$ cat src/rtl/serial_word_loader.sv
// Serial-to-parallel feeder for the 16-bit storage register: shifts WIDTH bits in, then one write cycle and one read-back cycle.
// Optional even-parity bit after the data when PARITY_CHECK_EN is defined; otherwise parity_err is tied low.
module serial_word_loader #(
    parameter int WIDTH     = 16,
    parameter bit MSB_FIRST = 1'b1
) (
    input  logic             clk,
    input  logic             reset,
    input  logic             ser_in,
    input  logic             ser_valid,
    input  logic             frame_start,
    output logic [WIDTH-1:0] write_port_1,
    output logic             choice,
    output logic             busy,
    output logic             word_done,
    output logic             overrun,
    output logic             parity_err
);

    localparam int CW = $clog2(WIDTH + 1);

`ifdef PARITY_CHECK_EN
    typedef enum logic [2:0] {IDLE, SHIFT, PARITY, WRITE, READBACK} state_t;
`else
    typedef enum logic [2:0] {IDLE, SHIFT, WRITE, READBACK} state_t;
`endif

    state_t           state_q, state_d;
    logic [WIDTH-1:0] shift_q, shift_d;
    logic [CW-1:0]    cnt_q, cnt_d;
    logic [WIDTH-1:0] wp_q, wp_d;
    logic             choice_q, choice_d;
    logic             busy_q, busy_d;
    logic             done_q, done_d;
    logic             overrun_q, overrun_d;
    logic [WIDTH-1:0] fresh_word;
    logic [WIDTH-1:0] shifted_word;
    logic             start;

`ifdef PARITY_CHECK_EN
    logic par_q, par_d;
    logic perr_q, perr_d;
`endif

    assign start = ser_valid && frame_start;

    // A restart always begins from a clean word so stale bits never leak through.
    always_comb begin
        fresh_word   = '0;
        shifted_word = '0;
        if (MSB_FIRST) begin
            fresh_word   = {{(WIDTH-1){1'b0}}, ser_in};
            shifted_word = {shift_q[WIDTH-2:0], ser_in};
        end else begin
            fresh_word   = {ser_in, {(WIDTH-1){1'b0}}};
            shifted_word = {ser_in, shift_q[WIDTH-1:1]};
        end
    end

    always_comb begin
        state_d   = state_q;
        shift_d   = shift_q;
        cnt_d     = cnt_q;
        overrun_d = overrun_q;
`ifdef PARITY_CHECK_EN
        par_d     = par_q;
        perr_d    = 1'b0;
`endif
        case (state_q)
            IDLE: begin
                if (start) begin
                    shift_d = fresh_word;
                    cnt_d   = CW'(1);
`ifdef PARITY_CHECK_EN
                    par_d   = ser_in;
`endif
                    state_d = SHIFT;
                end
            end
            SHIFT: begin
                if (start) begin
                    shift_d   = fresh_word;
                    cnt_d     = CW'(1);
                    overrun_d = 1'b1;
`ifdef PARITY_CHECK_EN
                    par_d     = ser_in;
`endif
                end else if (ser_valid) begin
                    shift_d = shifted_word;
                    cnt_d   = cnt_q + CW'(1);
`ifdef PARITY_CHECK_EN
                    par_d   = par_q ^ ser_in;
`endif
                    if (cnt_q == CW'(WIDTH - 1)) begin
`ifdef PARITY_CHECK_EN
                        state_d = PARITY;
`else
                        state_d = WRITE;
`endif
                    end
                end
            end
`ifdef PARITY_CHECK_EN
            PARITY: begin
                if (start) begin
                    shift_d   = fresh_word;
                    cnt_d     = CW'(1);
                    overrun_d = 1'b1;
                    par_d     = ser_in;
                    state_d   = SHIFT;
                end else if (ser_valid) begin
                    if ((par_q ^ ser_in) == 1'b0) begin
                        state_d = WRITE;
                    end else begin
                        perr_d  = 1'b1;
                        state_d = IDLE;
                    end
                end
            end
`endif
            WRITE:    state_d = READBACK;
            READBACK: state_d = IDLE;
            default:  state_d = IDLE;
        endcase

        // Outputs are registered off the next state so they line up with it.
        wp_d     = (state_d == WRITE) ? shift_d : wp_q;
        choice_d = (state_d != WRITE);
        busy_d   = (state_d != IDLE);
        done_d   = (state_d == READBACK);
    end

    always_ff @(posedge clk or negedge reset) begin
        if (!reset) begin
            state_q   <= IDLE;
            shift_q   <= '0;
            cnt_q     <= '0;
            wp_q      <= '0;
            choice_q  <= 1'b1;
            busy_q    <= 1'b0;
            done_q    <= 1'b0;
            overrun_q <= 1'b0;
`ifdef PARITY_CHECK_EN
            par_q     <= 1'b0;
            perr_q    <= 1'b0;
`endif
        end else begin
            state_q   <= state_d;
            shift_q   <= shift_d;
            cnt_q     <= cnt_d;
            wp_q      <= wp_d;
            choice_q  <= choice_d;
            busy_q    <= busy_d;
            done_q    <= done_d;
            overrun_q <= overrun_d;
`ifdef PARITY_CHECK_EN
            par_q     <= par_d;
            perr_q    <= perr_d;
`endif
        end
    end

    assign write_port_1 = wp_q;
    assign choice       = choice_q;
    assign busy         = busy_q;
    assign word_done    = done_q;
    assign overrun      = overrun_q;
`ifdef PARITY_CHECK_EN
    assign parity_err   = perr_q;
`else
    assign parity_err   = 1'b0;
`endif

endmodule
$ cat config.mk
export PLATFORM = asap7
export DESIGN_NAME = serial_word_loader
export DESIGN_NICKNAME = d
export VERILOG_FILES = /design/src/rtl/serial_word_loader.sv
export SDC_FILE = /design/constraint.sdc
export NUM_CORES = 1
export LEC_CHECK = 0
export BUFFER_PORTS_ARGS = -buffer_cell BUFx3_ASAP7_75t_R
export CAP_MARGIN = 20
export CORE_UTILIZATION = 60
export CORNER = BC
export DETAILED_ROUTE_END_ITERATION = 8
export PLACE_DENSITY = 0.83
export SLEW_MARGIN = 20
export SYNTH_ARGS = -nofsm -noshare
export SYNTH_HDL_FRONTEND = slang
export SYNTH_SLANG_ARGS = --single-unit
$ cat constraint.sdc
# times in ps, capacitances in fF
create_clock -name clk -period 400 [get_ports clk]
set_clock_uncertainty 20 [all_clocks]
set_input_delay 0 -clock clk [delete_from_list [all_inputs] [get_ports clk]]
set_output_delay 0 -clock clk [all_outputs]
set_load 5 [all_outputs]
# Word level (Yosys, flattened, before mapping)
# Cells that the tools add are included.
[totals]
output_inout_bits = 21
word_cells = 36
register_bits = 44
[classes]
addsub = 1
muxes = 13
reduce_logical = 6
n_eq_ne = 8
[op_table]
columns = ["operator", "count"]
rows = [
  ["16-bit 2-to-1 mux", 3],
  ["16-bit case mux with 2 select lines", 1],
  ["5-bit 2-to-1 mux", 3],
  ["3-bit 2-to-1 mux", 4],
  ["5-bit case mux with 2 select lines", 1],
  ["3-bit by 2-bit equality test with 1-bit output, second input constant", 3],
  ["3-bit case mux with 3 select lines", 1],
  ["5-bit by 1-bit adder with 5-bit output, second input constant", 1],
  ["5-bit by 4-bit equality test with 1-bit output, second input constant", 1],
  ["3-bit by 1-bit equality test with 1-bit output, second input constant", 1],
  ["3-bit zero test", 1],
  ["3-bit by 2-bit inequality test with 1-bit output, second input constant", 1],
  ["3-bit inequality test, second input constant", 1],
  ["3-bit AND reduction", 1],
  ["3-bit nonzero test", 1],
  ["2-bit inequality test, second input constant", 1],
  ["2-bit AND reduction", 1],
  ["2-bit nonzero test", 1],
  ["1-bit logical AND", 1],
]

# Depth between registers and ports, before layout
# Gate-level depths: netlist of the first run.
[logic_depth]
depth_word = 6
depth_mapped = 6

# Least setup slack after synthesis of the first run
# OpenSTA, ideal clock, no wires.
[synth_timing]
path_type = "register -> register"
startpoint = "register cnt_q[2]"
endpoint = "register wp_q[1], in the netlist write_port_1[1]"
setup_time_ps = 14.7
t_required_ps = 365.3
setup_slack_ps = 186.7
t_arrival_ps = 178.6
stages_incl_launch_ff = 7
path_cell_list = "DFFASRHQNx1 -> OR4x1 -> OR5x1 -> BUFx6f -> BUFx6f -> NAND2x1 -> OA21x2"
[synth_via]
elab_chain_len = 6
[synth_rtl]
columns = ["item", "line_no", "rtl"]
rows = [
  ["start: declaration", "30", "logic [CW-1:0] cnt_q, cnt_d;"],
  ["start signal: assignment", "150", "cnt_q <= cnt_d;"],
  ["5-bit by 4-bit equality test with 1-bit output", "94", "if (cnt_q == CW'(WIDTH - 1)) begin"],
  ["3-bit 2-to-1 mux", "94", ""],
  ["3-bit 2-to-1 mux", "88", "end else if (ser_valid) begin"],
  ["3-bit 2-to-1 mux", "81", "if (start) begin"],
  ["3-bit case mux with 3 select lines", "69", "case (state_q)"],
  ["3-bit by 2-bit equality test with 1-bit output", "127", "wp_d = (state_d == WRITE) ? shift_d : wp_q;"],
  ["end signal: assignment", "151", "wp_q <= wp_d;"],
  ["end: declaration", "31", "logic [WIDTH-1:0] wp_q, wp_d;"],
]
# Every way passes these cells.
# A chain may end at the register's enable or synchronous reset.

# Final worst setup path of the first run
[layout_timing]
startpoint = "register state_q[1]"
endpoint = "register wp_q[11], in the netlist write_port_1[11]"
[layout_via]
elab_chain_len = 5
word_cells_on_any_way = 10
classes_between = "eq/ne (3); mux (6); reduce/logical (1)"
[layout_rtl]
columns = ["item", "line_no", "rtl"]
rows = [
  ["start: declaration", "28", "state_t state_q, state_d;"],
  ["start signal: assignment", "148", "state_q <= state_d;"],
  ["3-bit 2-to-1 mux", "94", ""],
  ["3-bit 2-to-1 mux", "88", ""],
  ["3-bit 2-to-1 mux", "81", ""],
  ["3-bit case mux with 3 select lines", "69", ""],
  ["3-bit by 2-bit equality test with 1-bit output", "127", ""],
]
# Several ways; a longest one is shown, not always the timed one.

==> run summary, run 1 <==
Final layout
* **layout-stage area growth over the synthesis result** 20.2%
* **count of antenna diodes in the layout** 0
* **area of all sequential standard cells** 16.3 µm²
* **share of layout cells above drive strength 1** 0.278
* **fillcell total** 272
* **multi-input combinational cell area** 11.4 µm²
* **commonest cells after routing, fill and taps aside** DFFASRHQNx1_ASAP7_75t_R, TIEHIx1_ASAP7_75t_R, INVx1_ASAP7_75t_R
* **Nets** 288
* **final standard cell utilization of the core** 0.740

Die
* **starting density of the core** 0.616
* **core region area** 50.0 µm²
* **die height** 9.17 µm
* **area enclosed by the die boundary** 84.0 µm²
* **x dimension of the die** 9.17 µm
* **cell row count** 26
* **number of top-level pins** 26

Setup path
* **critical path type** flop to flop
* **slowest cell delay on critical path** 80 ps
* **maximum fanout along the worst path** 19
* **cell chain of the critical path** INVx1 -> OR5x1 -> BUFx3 -> NAND2x1 -> OA21x2
* **kind of cell adding the most delay to the critical path** simple AND/OR/NAND/NOR gates
* **startpoint type of the worst setup path** flop
* **data required time of the critical path** 406 ps
* **number of buffers and inverters on the critical path** 2
* **number of cells on the worst reg-to-reg path** 5
* **Critical Path AT** 304 ps
* **library cell contributing the largest single delay on the critical path** DFFASRHQNx1_ASAP7_75t_R
* **endpoint class of the critical path** flop
* **cell depth of the worst setup path** 5

Synthesis
* **Post-Synthesis Cell Area** 30.8 µm²
* **post-synthesis xor/xnor area fraction** 0
* **fraction of the mapped netlist area in compound gates** 0.212
* **register bit total from synthesis** 43
* **number of distinct library cells after synthesis** 28
* **gate count after technology mapping** 206
* **largest family of logic cells by synthesized area** compound AO/OA/AOI/OAI gates
* **sequential fraction of the synthesis area** 0.529
* **simple-gate portion of the synthesized area** 0.158
* **Synth Warn #** 1
* **average cell area after synthesis** 0.150 µm²
* **Adder-Cell Fraction of Synth Area** 0

Power
* **Pleak** 0.0188 µW
* **cell area power density** 12,100 nW/µm²
* **Peak supply drop** 2.43 mV

Flow run
* **reported max-cap violation count** 0

GRT
* **maximum number of pins on one net before global-route repair** 44
* **Congestion Overflow GR** 0
* **number of global-route vias before repair** 1,839
* **GRT Resource Usage Total** 0.0746
* **first-pass GRT wire length** 820 µm

Hold path
* **Hold Path Cell Cnt** 6
* **Tightest Hold Check Type** input port to flop

Timing
* **aggregate negative setup slack** 0 ps
* **Setup violations, final** 0
* **worst slew slack as a fraction of its limit** 0.541
* **count of pins over their slew limit** 0
* **setup repair after global routing missed its margin** no
* **maximum clock rate** 3360 MHz
* **slew of the pin with the lowest slew margin** 147 ps
* **Setup WS post-layout** 102 ps
* **final critical-path share of the clock period** 0.745
* **Hold Vio Cnt, Final** 0
* **minimum period implied by the final worst setup slack** 298 ps

Route
* **per-cell routed wire length** 1.47 µm
* **average vias per placed instance** 6.17
* **DR DRC count** 0
* **post-route antenna net violation count** 0
* **first-iteration detailed-routing DRC count** 62
* **total wire length after detailed routing** 494 µm
* **detailed-router iteration count before antenna repair** 4
* **vias post-DR** 2,072

Clock network
* **TritonCTS clock tree** done
* **CTS root buffer** BUFx2_ASAP7_75t_R
* **worst skew pair latency** 39 ps
* **Bufs on Longest Clock Path** 2
* **cts bufs inserted** 5
* **post-cts gate resize count** 0
* **Clk pin slew, worst setup/hold paths** 28 ps
* **# clock sinks** 43
* **count of H-tree levels built during CTS** 2

Placed design
* **worst slack after detailed placement** 114 ps
* **routability cong.** 0.509
* **count of buffers inserted at the top-level ports** 24
* **half-perimeter wire length of the detailed placement result** 322 µm

Status
* **run status** finished, final reports clean

[final cells by class]
cell class                 instances  area share
clock buffer                       8      0.0213
tie                               44      0.0520
timing repair buffer              42      0.0930
multi-input combinational        109       0.308
tap                               52      0.0410
sequential                        43       0.440
inverter                          38      0.0449
[cells in the mapped netlist]
cell type	number	area, µm²
NAND2x1_ASAP7_75t_R	22	1.92
NOR2x1_ASAP7_75t_R	13	1.14
OR4x1_ASAP7_75t_R	1	0.102
AO22x1_ASAP7_75t_R	11	1.44
BUFx6f_ASAP7_75t_R	2	0.292
BUFx12f_ASAP7_75t_R	1	0.262
TIELOx1_ASAP7_75t_R	1	0.0437
AND2x2_ASAP7_75t_R	3	0.262
OA31x2_ASAP7_75t_R	1	0.219
OAI21x1_ASAP7_75t_R	2	0.233
OAI22x1_ASAP7_75t_R	4	0.583
AOI21x1_ASAP7_75t_R	4	0.467
OR3x4_ASAP7_75t_R	2	0.262
OA211x2_ASAP7_75t_R	1	0.117
OR5x1_ASAP7_75t_R	2	0.233
TIEHIx1_ASAP7_75t_R	1	0.0437
OR3x1_ASAP7_75t_R	5	0.437
BUFx3_ASAP7_75t_R	1	0.0875
BUFx2_ASAP7_75t_R	10	0.729
AO32x1_ASAP7_75t_R	11	1.28
OR2x2_ASAP7_75t_R	2	0.175
DFFASRHQNx1_ASAP7_75t_R	43	16.3
OR4x2_ASAP7_75t_R	1	0.117
OA21x2_ASAP7_75t_R	18	1.84
INVx1_ASAP7_75t_R	38	1.66
OR2x4_ASAP7_75t_R	1	0.117
AO21x1_ASAP7_75t_R	4	0.350
AND3x1_ASAP7_75t_R	1	0.0875
[worst reg2reg max path, delay by kind of cell, from the launching register on]
family | cells | stage delay [ps]
and+or+nand+nor | 2 | 91
AOI/OAI and AO/OA | 1 | 17
buffers and inverters | 2 | 77
DFF | 1 | 80
[power by group]
group	internal [µW]	leakage (µW)	switching (µW)	total [µW]
logic	75.9	0.0133	84.8	161
clock network	42.5	0.000565	49.4	91.9
registers	169	0.00496	26.3	195
[layer usage]
metal	track usage	up-vias	wire (µm)
M7	0	-	0
M5	0.0245	0	16
M4	0.0235	24	39
M2	0.170	1135	184
M1	-	786	-
M3	0.147	127	253
M6	0	0	0
[metrics by stage]
step	cell area [µm²]	hold slack (ps)	instances	power [µW]
CTS	36.9	0.116	335	448
detailed placement	35.1	-3.70	312	356
global route	37.0	2.98	336	461
floorplan	32.6	-45.8	248	316
finish	37.0	5.98	336	448
global placement	35.1	-3.90	312	354
[sequential cells by signal (all words and copies together), names as in the netlist]
signal        cells
shift_q          16
state_q           2
word_done         1
choice            1
write_port_1     16
overrun           1
busy              1
cnt_q             5
[timing repair]
action / in CTS / in global routing
hold buffers: 15 / 1
setup buffers: 0 / 0
endpoints found under the hold margin: 84 / 2
[path summary, 6_finish.rpt]
path | start | to | slack, ps
min reg2reg | shift_q[15]$_DFF_PN0_ | shift_q[15]$_DFF_PN0_ | 17
min in group asynchronous | reset | write_port_1[12]$_DFFE_PN0P_ | 9
min | frame_start | cnt_q[4]$_DFFE_PN0P_ | 6
max | state_q[1]$_DFF_PN0_ | write_port_1[11]$_DFFE_PN0P_ | 102
max reg2reg | state_q[1]$_DFF_PN0_ | write_port_1[11]$_DFFE_PN0P_ | 102
max in group asynchronous | reset | choice$_DFF_PN1_ | 300
[cell families after synthesis]
kind of cell           Yosys count
AOI/OAI and AO/OA               56
buffers and inverters           52
and+or+nand+nor                 53
DFF                             43
other                            2
No activity file was read; power rests on OpenSTA's default activity.
==> run 2: changes to the inputs <==
CORE_UTILIZATION = 58   (was 60)
PLACE_DENSITY = 0.81   (was 0.83)
clock period = 300 ps   (was 400 ps; I/O delays follow)
==> run summary, run 2 (same netlist as run 1, synthesis figures left out) <==
Setup path
* **endpoint class of the critical path** flop
* **startpoint type of the worst setup path** flop
* **data required time of the critical path** 308 ps
* **kind of cell adding the most delay to the critical path** buffers and inverters
* **cell chain of the critical path** BUFx6f -> INVx1 -> OA21x2 -> AND2x2 -> BUFx2 -> OR2x2 -> BUFx2
* **Critical Path AT** 255 ps
* **library cell contributing the largest single delay on the critical path** DFFASRHQNx1_ASAP7_75t_R
* **critical path type** flop to flop
* **number of buffers and inverters on the critical path** 4
* **cell repeated most along the worst path** BUFx2_ASAP7_75t_R
* **maximum fanout along the worst path** 25
* **slowest cell delay on critical path** 67 ps

Die
* **number of top-level pins** 26
* **starting density of the core** 0.606
* **x dimension of the die** 9.29 µm
* **area enclosed by the die boundary** 86.3 µm²
* **die height** 9.29 µm
* **cell row count** 26
* **core region area** 50.8 µm²

GRT
* **number of global-route vias before repair** 1,865
* **Congestion Overflow GR** 0
* **first-pass GRT wire length** 817 µm
* **Global Route M3 Usage** 0.141
* **maximum number of pins on one net before global-route repair** 44
* **GRT Resource Usage Total** 0.0723
* **grt M2 use** 0.168
* **M4 usage** 0.0230
* **routing layer with the top usage in global route** M2

Final layout
* **Nets** 292
* **count of antenna diodes in the layout** 0
* **multi-input combinational cell area** 11.4 µm²
* **area of all sequential standard cells** 16.3 µm²
* **layout-stage area growth over the synthesis result** 21.6%
* **share of layout cells above drive strength 1** 0.288
* **final standard cell utilization of the core** 0.737
* **fillcell total** 271
* **post-route non-filler standard cell count** 340
* **commonest cells after routing, fill and taps aside** DFFASRHQNx1_ASAP7_75t_R, TIEHIx1_ASAP7_75t_R, INVx1_ASAP7_75t_R

Placed design
* **cell total after placement** 314
* **routability cong.** 0.498
* **count of buffers inserted at the top-level ports** 24
* **half-perimeter wire length of the detailed placement result** 326 µm
* **worst slack after detailed placement** 75.3 ps

Timing
* **setup repair after global routing missed its margin** no
* **Setup WS post-layout** 52.5 ps
* **worst slew slack as a fraction of its limit** 0.545
* **count of pins over their slew limit** 0
* **Setup violations, final** 0
* **final-layout worst hold slack** 3.54 ps
* **aggregate negative setup slack** 0 ps
* **maximum clock rate** 4040 MHz
* **Hold Vio Cnt, Final** 0
* **slew of the pin with the lowest slew margin** 146 ps
* **final critical-path share of the clock period** 0.825
* **minimum period implied by the final worst setup slack** 247 ps

Clock network
* **count of H-tree levels built during CTS** 2
* **Post-CTS Repair Setup Buffers** 0
* **worst skew pair latency** 40 ps
* **cts bufs inserted** 5
* **CTS root buffer** BUFx2_ASAP7_75t_R
* **Bufs on Longest Clock Path** 2
* **Clk pin slew, worst setup/hold paths** 28 ps
* **TritonCTS clock tree** done
* **# clock sinks** 43

Route
* **post-route antenna net violation count** 0
* **vias post-DR** 2,056
* **first-iteration detailed-routing DRC count** 34
* **M4 Routed Length** 48 µm
* **total wire length after detailed routing** 500 µm
* **DR DRC count** 0
* **per-cell routed wire length** 1.47 µm
* **average vias per placed instance** 6.05
* **M3 routed wirelength** 250 µm
* **detailed-router iteration count before antenna repair** 3
* **detailed-routing wirelength on M2** 186 µm

Hold path
* **Tightest Hold Check Type** input port to flop

Power
* **cell area power density** 16,200 nW/µm²
* **Pleak** 0.0194 µW
* **Peak supply drop** 3.46 mV

Flow run
* **reported max-cap violation count** 0

Status
* **run status** finished, final reports clean

-- run 2: path summary, 6_finish.rpt --
kind / from / endpoint / slack [ps] / cells past startpoint
worst min-delay path: ser_valid / choice$_DFF_PN1_ / 4 / 6
worst max register to register: state_q[0]$_DFF_PN0_ / shift_q[0]$_DFF_PN0_ / 53 / 7
worst max-delay path: state_q[0]$_DFF_PN0_ / shift_q[0]$_DFF_PN0_ / 53 / 7
worst min register to register: shift_q[5]$_DFF_PN0_ / shift_q[6]$_DFF_PN0_ / 16 / 1
min in group asynchronous: reset / write_port_1[12]$_DFFE_PN0P_ / 4 / 5
max in group asynchronous: reset / choice$_DFF_PN1_ / 189 / 5
-- run 2: area by class of cell --
cell class | instances | share of cell area
sequential | 43 | 0.435
multi-input combinational | 109 | 0.304
timing repair buffer | 46 | 0.102
tie | 44 | 0.0514
inverter | 38 | 0.0444
tap | 52 | 0.0405
clock buffer | 7 | 0.0206
clock inverter | 1 | 0.00195
-- run 2: report_power, final --
group          internal, µW  switching (µW)
sequential              225            36.0
combinational           103             111
clock                  62.1            70.5
total                   390             218
-- run 2: stage by stage --
| step | area (µm²) | total power (µW) |
|---|---|---|
| after floorplan | 32.6 | 421 |
| after global placement | 35.3 | 474 |
| after detailed placement | 35.3 | 475 |
| after CTS | 37.5 | 610 |
| after global routing | 37.5 | 624 |
| final | 37.5 | 608 |
-- run 2: tightest hold or removal path: cells and delay by family --
kind / cells / cell delay, ps
AND/OR/NAND/NOR: 2 / 29
buffers and inverters: 4 / 48
-- run 2: metal layers --
layer	vias to the layer above	part of all wire
M7	-	0
M6	0	0
M5	0	0.030
M4	22	0.096
M3	125	0.50
M2	1115	0.37
M1	794	-
-- run 2: what timing repair did --
| item | CTS | global route |
|---|---|---|
| hold buffers | 18 | 0 |
| endpoints found under the hold margin | 84 | 0 |
| resized for setup | 0 | 0 |
==> run 3: changes to the inputs <==
CORE_UTILIZATION = 53   (was 58)
PLACE_DENSITY = 0.78   (was 0.81)
clock period = 219 ps   (was 300 ps; I/O delays follow)
==> run summary, run 3 (same netlist as run 1, synthesis figures left out) <==
Hold path
* **Tightest Hold Check Type** input port to flop

Placed design
* **routability cong.** 0.492
* **count of buffers inserted at the top-level ports** 24
* **half-perimeter wire length of the detailed placement result** 337 µm
* **cell total after placement** 324

Clock network
* **# clock sinks** 43
* **cts bufs inserted** 5
* **post-cts gate resize count** 0
* **Bufs on Longest Clock Path** 2
* **CTS root buffer** BUFx2_ASAP7_75t_R
* **Post-CTS Repair Setup Buffers** 0
* **count of H-tree levels built during CTS** 2
* **worst skew pair latency** 40 ps
* **TritonCTS clock tree** done
* **Clk pin slew, worst setup/hold paths** 28 ps

Route
* **M3 routed wirelength** 262 µm
* **per-cell routed wire length** 1.48 µm
* **detailed-routing wirelength on M2** 182 µm
* **average vias per placed instance** 6.11
* **M4 Routed Length** 53 µm
* **first-iteration detailed-routing DRC count** 26
* **post-route antenna net violation count** 0
* **detailed-router iteration count before antenna repair** 2
* **DR DRC count** 0
* **total wire length after detailed routing** 515 µm
* **vias post-DR** 2,127

Power
* **cell area power density** 22,100 nW/µm²
* **Pleak** 0.0204 µW
* **Peak supply drop** 4.04 mV

Setup path
* **number of cells on the worst reg-to-reg path** 5
* **cell depth of the worst setup path** 5
* **endpoint class of the critical path** flop
* **data required time of the critical path** 227 ps
* **Critical Path AT** 220 ps
* **library cell contributing the largest single delay on the critical path** DFFASRHQNx1_ASAP7_75t_R
* **maximum fanout along the worst path** 9
* **startpoint type of the worst setup path** flop
* **slowest cell delay on critical path** 68 ps
* **number of buffers and inverters on the critical path** 2
* **cell chain of the critical path** INVx1 -> OA21x2 -> AND2x2 -> BUFx2 -> OA31x2
* **Crit Reg-Reg Endpoint** write_port_1[0]$_DFFE_PN0P_
* **worst setup path endpoint** write_port_1[0]$_DFFE_PN0P_
* **worst reg2reg path startpoint** state_q[0]$_DFF_PN0_
* **slack of the worst reg-to-reg path** 8 ps
* **critical path type** flop to flop
* **kind of cell adding the most delay to the critical path** flip-flops
* **Crit. Startpoint** state_q[0]$_DFF_PN0_

Die
* **die height** 9.62 µm
* **x dimension of the die** 9.62 µm
* **number of top-level pins** 26
* **starting density of the core** 0.559
* **cell row count** 27
* **area enclosed by the die boundary** 92.6 µm²
* **core region area** 55.1 µm²

Status
* **run status** finished, final reports clean

Timing
* **Hold Vio Cnt, Final** 0
* **Setup violations, final** 0
* **minimum period implied by the final worst setup slack** 211 ps
* **count of pins over their slew limit** 0
* **slew of the pin with the lowest slew margin** 139 ps
* **worst slew slack as a fraction of its limit** 0.564
* **final-layout worst hold slack** 3.73 ps
* **maximum clock rate** 4730 MHz
* **setup repair after global routing missed its margin** no
* **final critical-path share of the clock period** 0.965
* **aggregate negative setup slack** 0 ps

Final layout
* **final standard cell utilization of the core** 0.693
* **commonest cells after routing, fill and taps aside** DFFASRHQNx1_ASAP7_75t_R, TIEHIx1_ASAP7_75t_R, INVx1_ASAP7_75t_R
* **Nets** 299
* **layout-stage area growth over the synthesis result** 23.9%
* **count of antenna diodes in the layout** 0
* **share of layout cells above drive strength 1** 0.303
* **post-route non-filler standard cell count** 348

GRT
* **GRT Resource Usage Total** 0.0741
* **maximum number of pins on one net before global-route repair** 44
* **number of global-route vias before repair** 1,943
* **first-pass GRT wire length** 860 µm
* **Congestion Overflow GR** 0

Flow run
* **reported max-cap violation count** 0

[run 3: changes by cell type in the layout (fill, tap and decap cells not counted)]
cell / previous run / this run
BUFx3_ASAP7_75t_R: 27 / 33
BUFx6f_ASAP7_75t_R: 1 / 3
BUFx2_ASAP7_75t_R: 23 / 22
INVx3_ASAP7_75t_R: 1 / 0
[run 3: worst reg2reg max path: stages (launching register included)]
cell and delay (ps):
DFFASRHQNx1_ASAP7_75t_R 68, INVx1_ASAP7_75t_R 25, OA21x2_ASAP7_75t_R 33, AND2x2_ASAP7_75t_R 22, BUFx2_ASAP7_75t_R 14, OA31x2_ASAP7_75t_R 18
[run 3: through the flow]
| stage | setup slack (ps) | total power (µW) | cell area, µm² |
|---|---|---|---|
| 6_report | 7.60 | 844 | 38.2 |
| 5_1_grt | 1.74 | 870 | 38.2 |
| 4_1_cts | 7.97 | 847 | 38.2 |
| 3_5_place_dp | 16.8 | 670 | 36.2 |
| 3_3_place_gp | 18.8 | 669 | 36.2 |
| 2_1_floorplan | 5.70 | 576 | 32.6 |
[run 3: how the worst min path moves through the flow]
stage / from / to / slack (ps) / depth (start not counted)
2_1_floorplan: reset / choice$_DFF_PN1_ / -46 / 0
3_3_place_gp: reset / shift_q[0]$_DFF_PN0_ / -3 / 1
3_5_place_dp: reset / shift_q[0]$_DFF_PN0_ / -3 / 1
4_1_cts: frame_start / cnt_q[3]$_DFFE_PN0P_ / 4 / 6
5_1_grt: ser_valid / shift_q[1]$_DFF_PN0_ / 3 / 6
6_report: ser_valid / shift_q[1]$_DFF_PN0_ / 4 / 6
[run 3: layout make-up]
type                    count  area, µm²
clock buffers               7      0.773
fillers                   301       16.9
inverters                  38       1.66
multi-input cells         109       11.4
flip-flops and latches     43       16.3
well taps                  54       1.57
tie cells                  44       1.92
repair buffers             53       4.56
[run 3: what timing repair did]
action / CTS / global route
hold buffers: 17 / 0
endpoints found under the setup margin: 0 / 0
endpoints found under the hold margin: 84 / 0
[run 3: layer usage]
layer  GRT usage  share of wire
M2         0.162           0.35
M3         0.145           0.51
M4        0.0317           0.10
M5        0.0265          0.031
M6             0              0
M7             0              0
[run 3: report_power, final]
part           internal (µW)  switching (µW)  total (µW)
Combinational            155             168         323
Sequential               308            38.3         347
Clock                   82.3            92.1         174
Total                    546             298         844
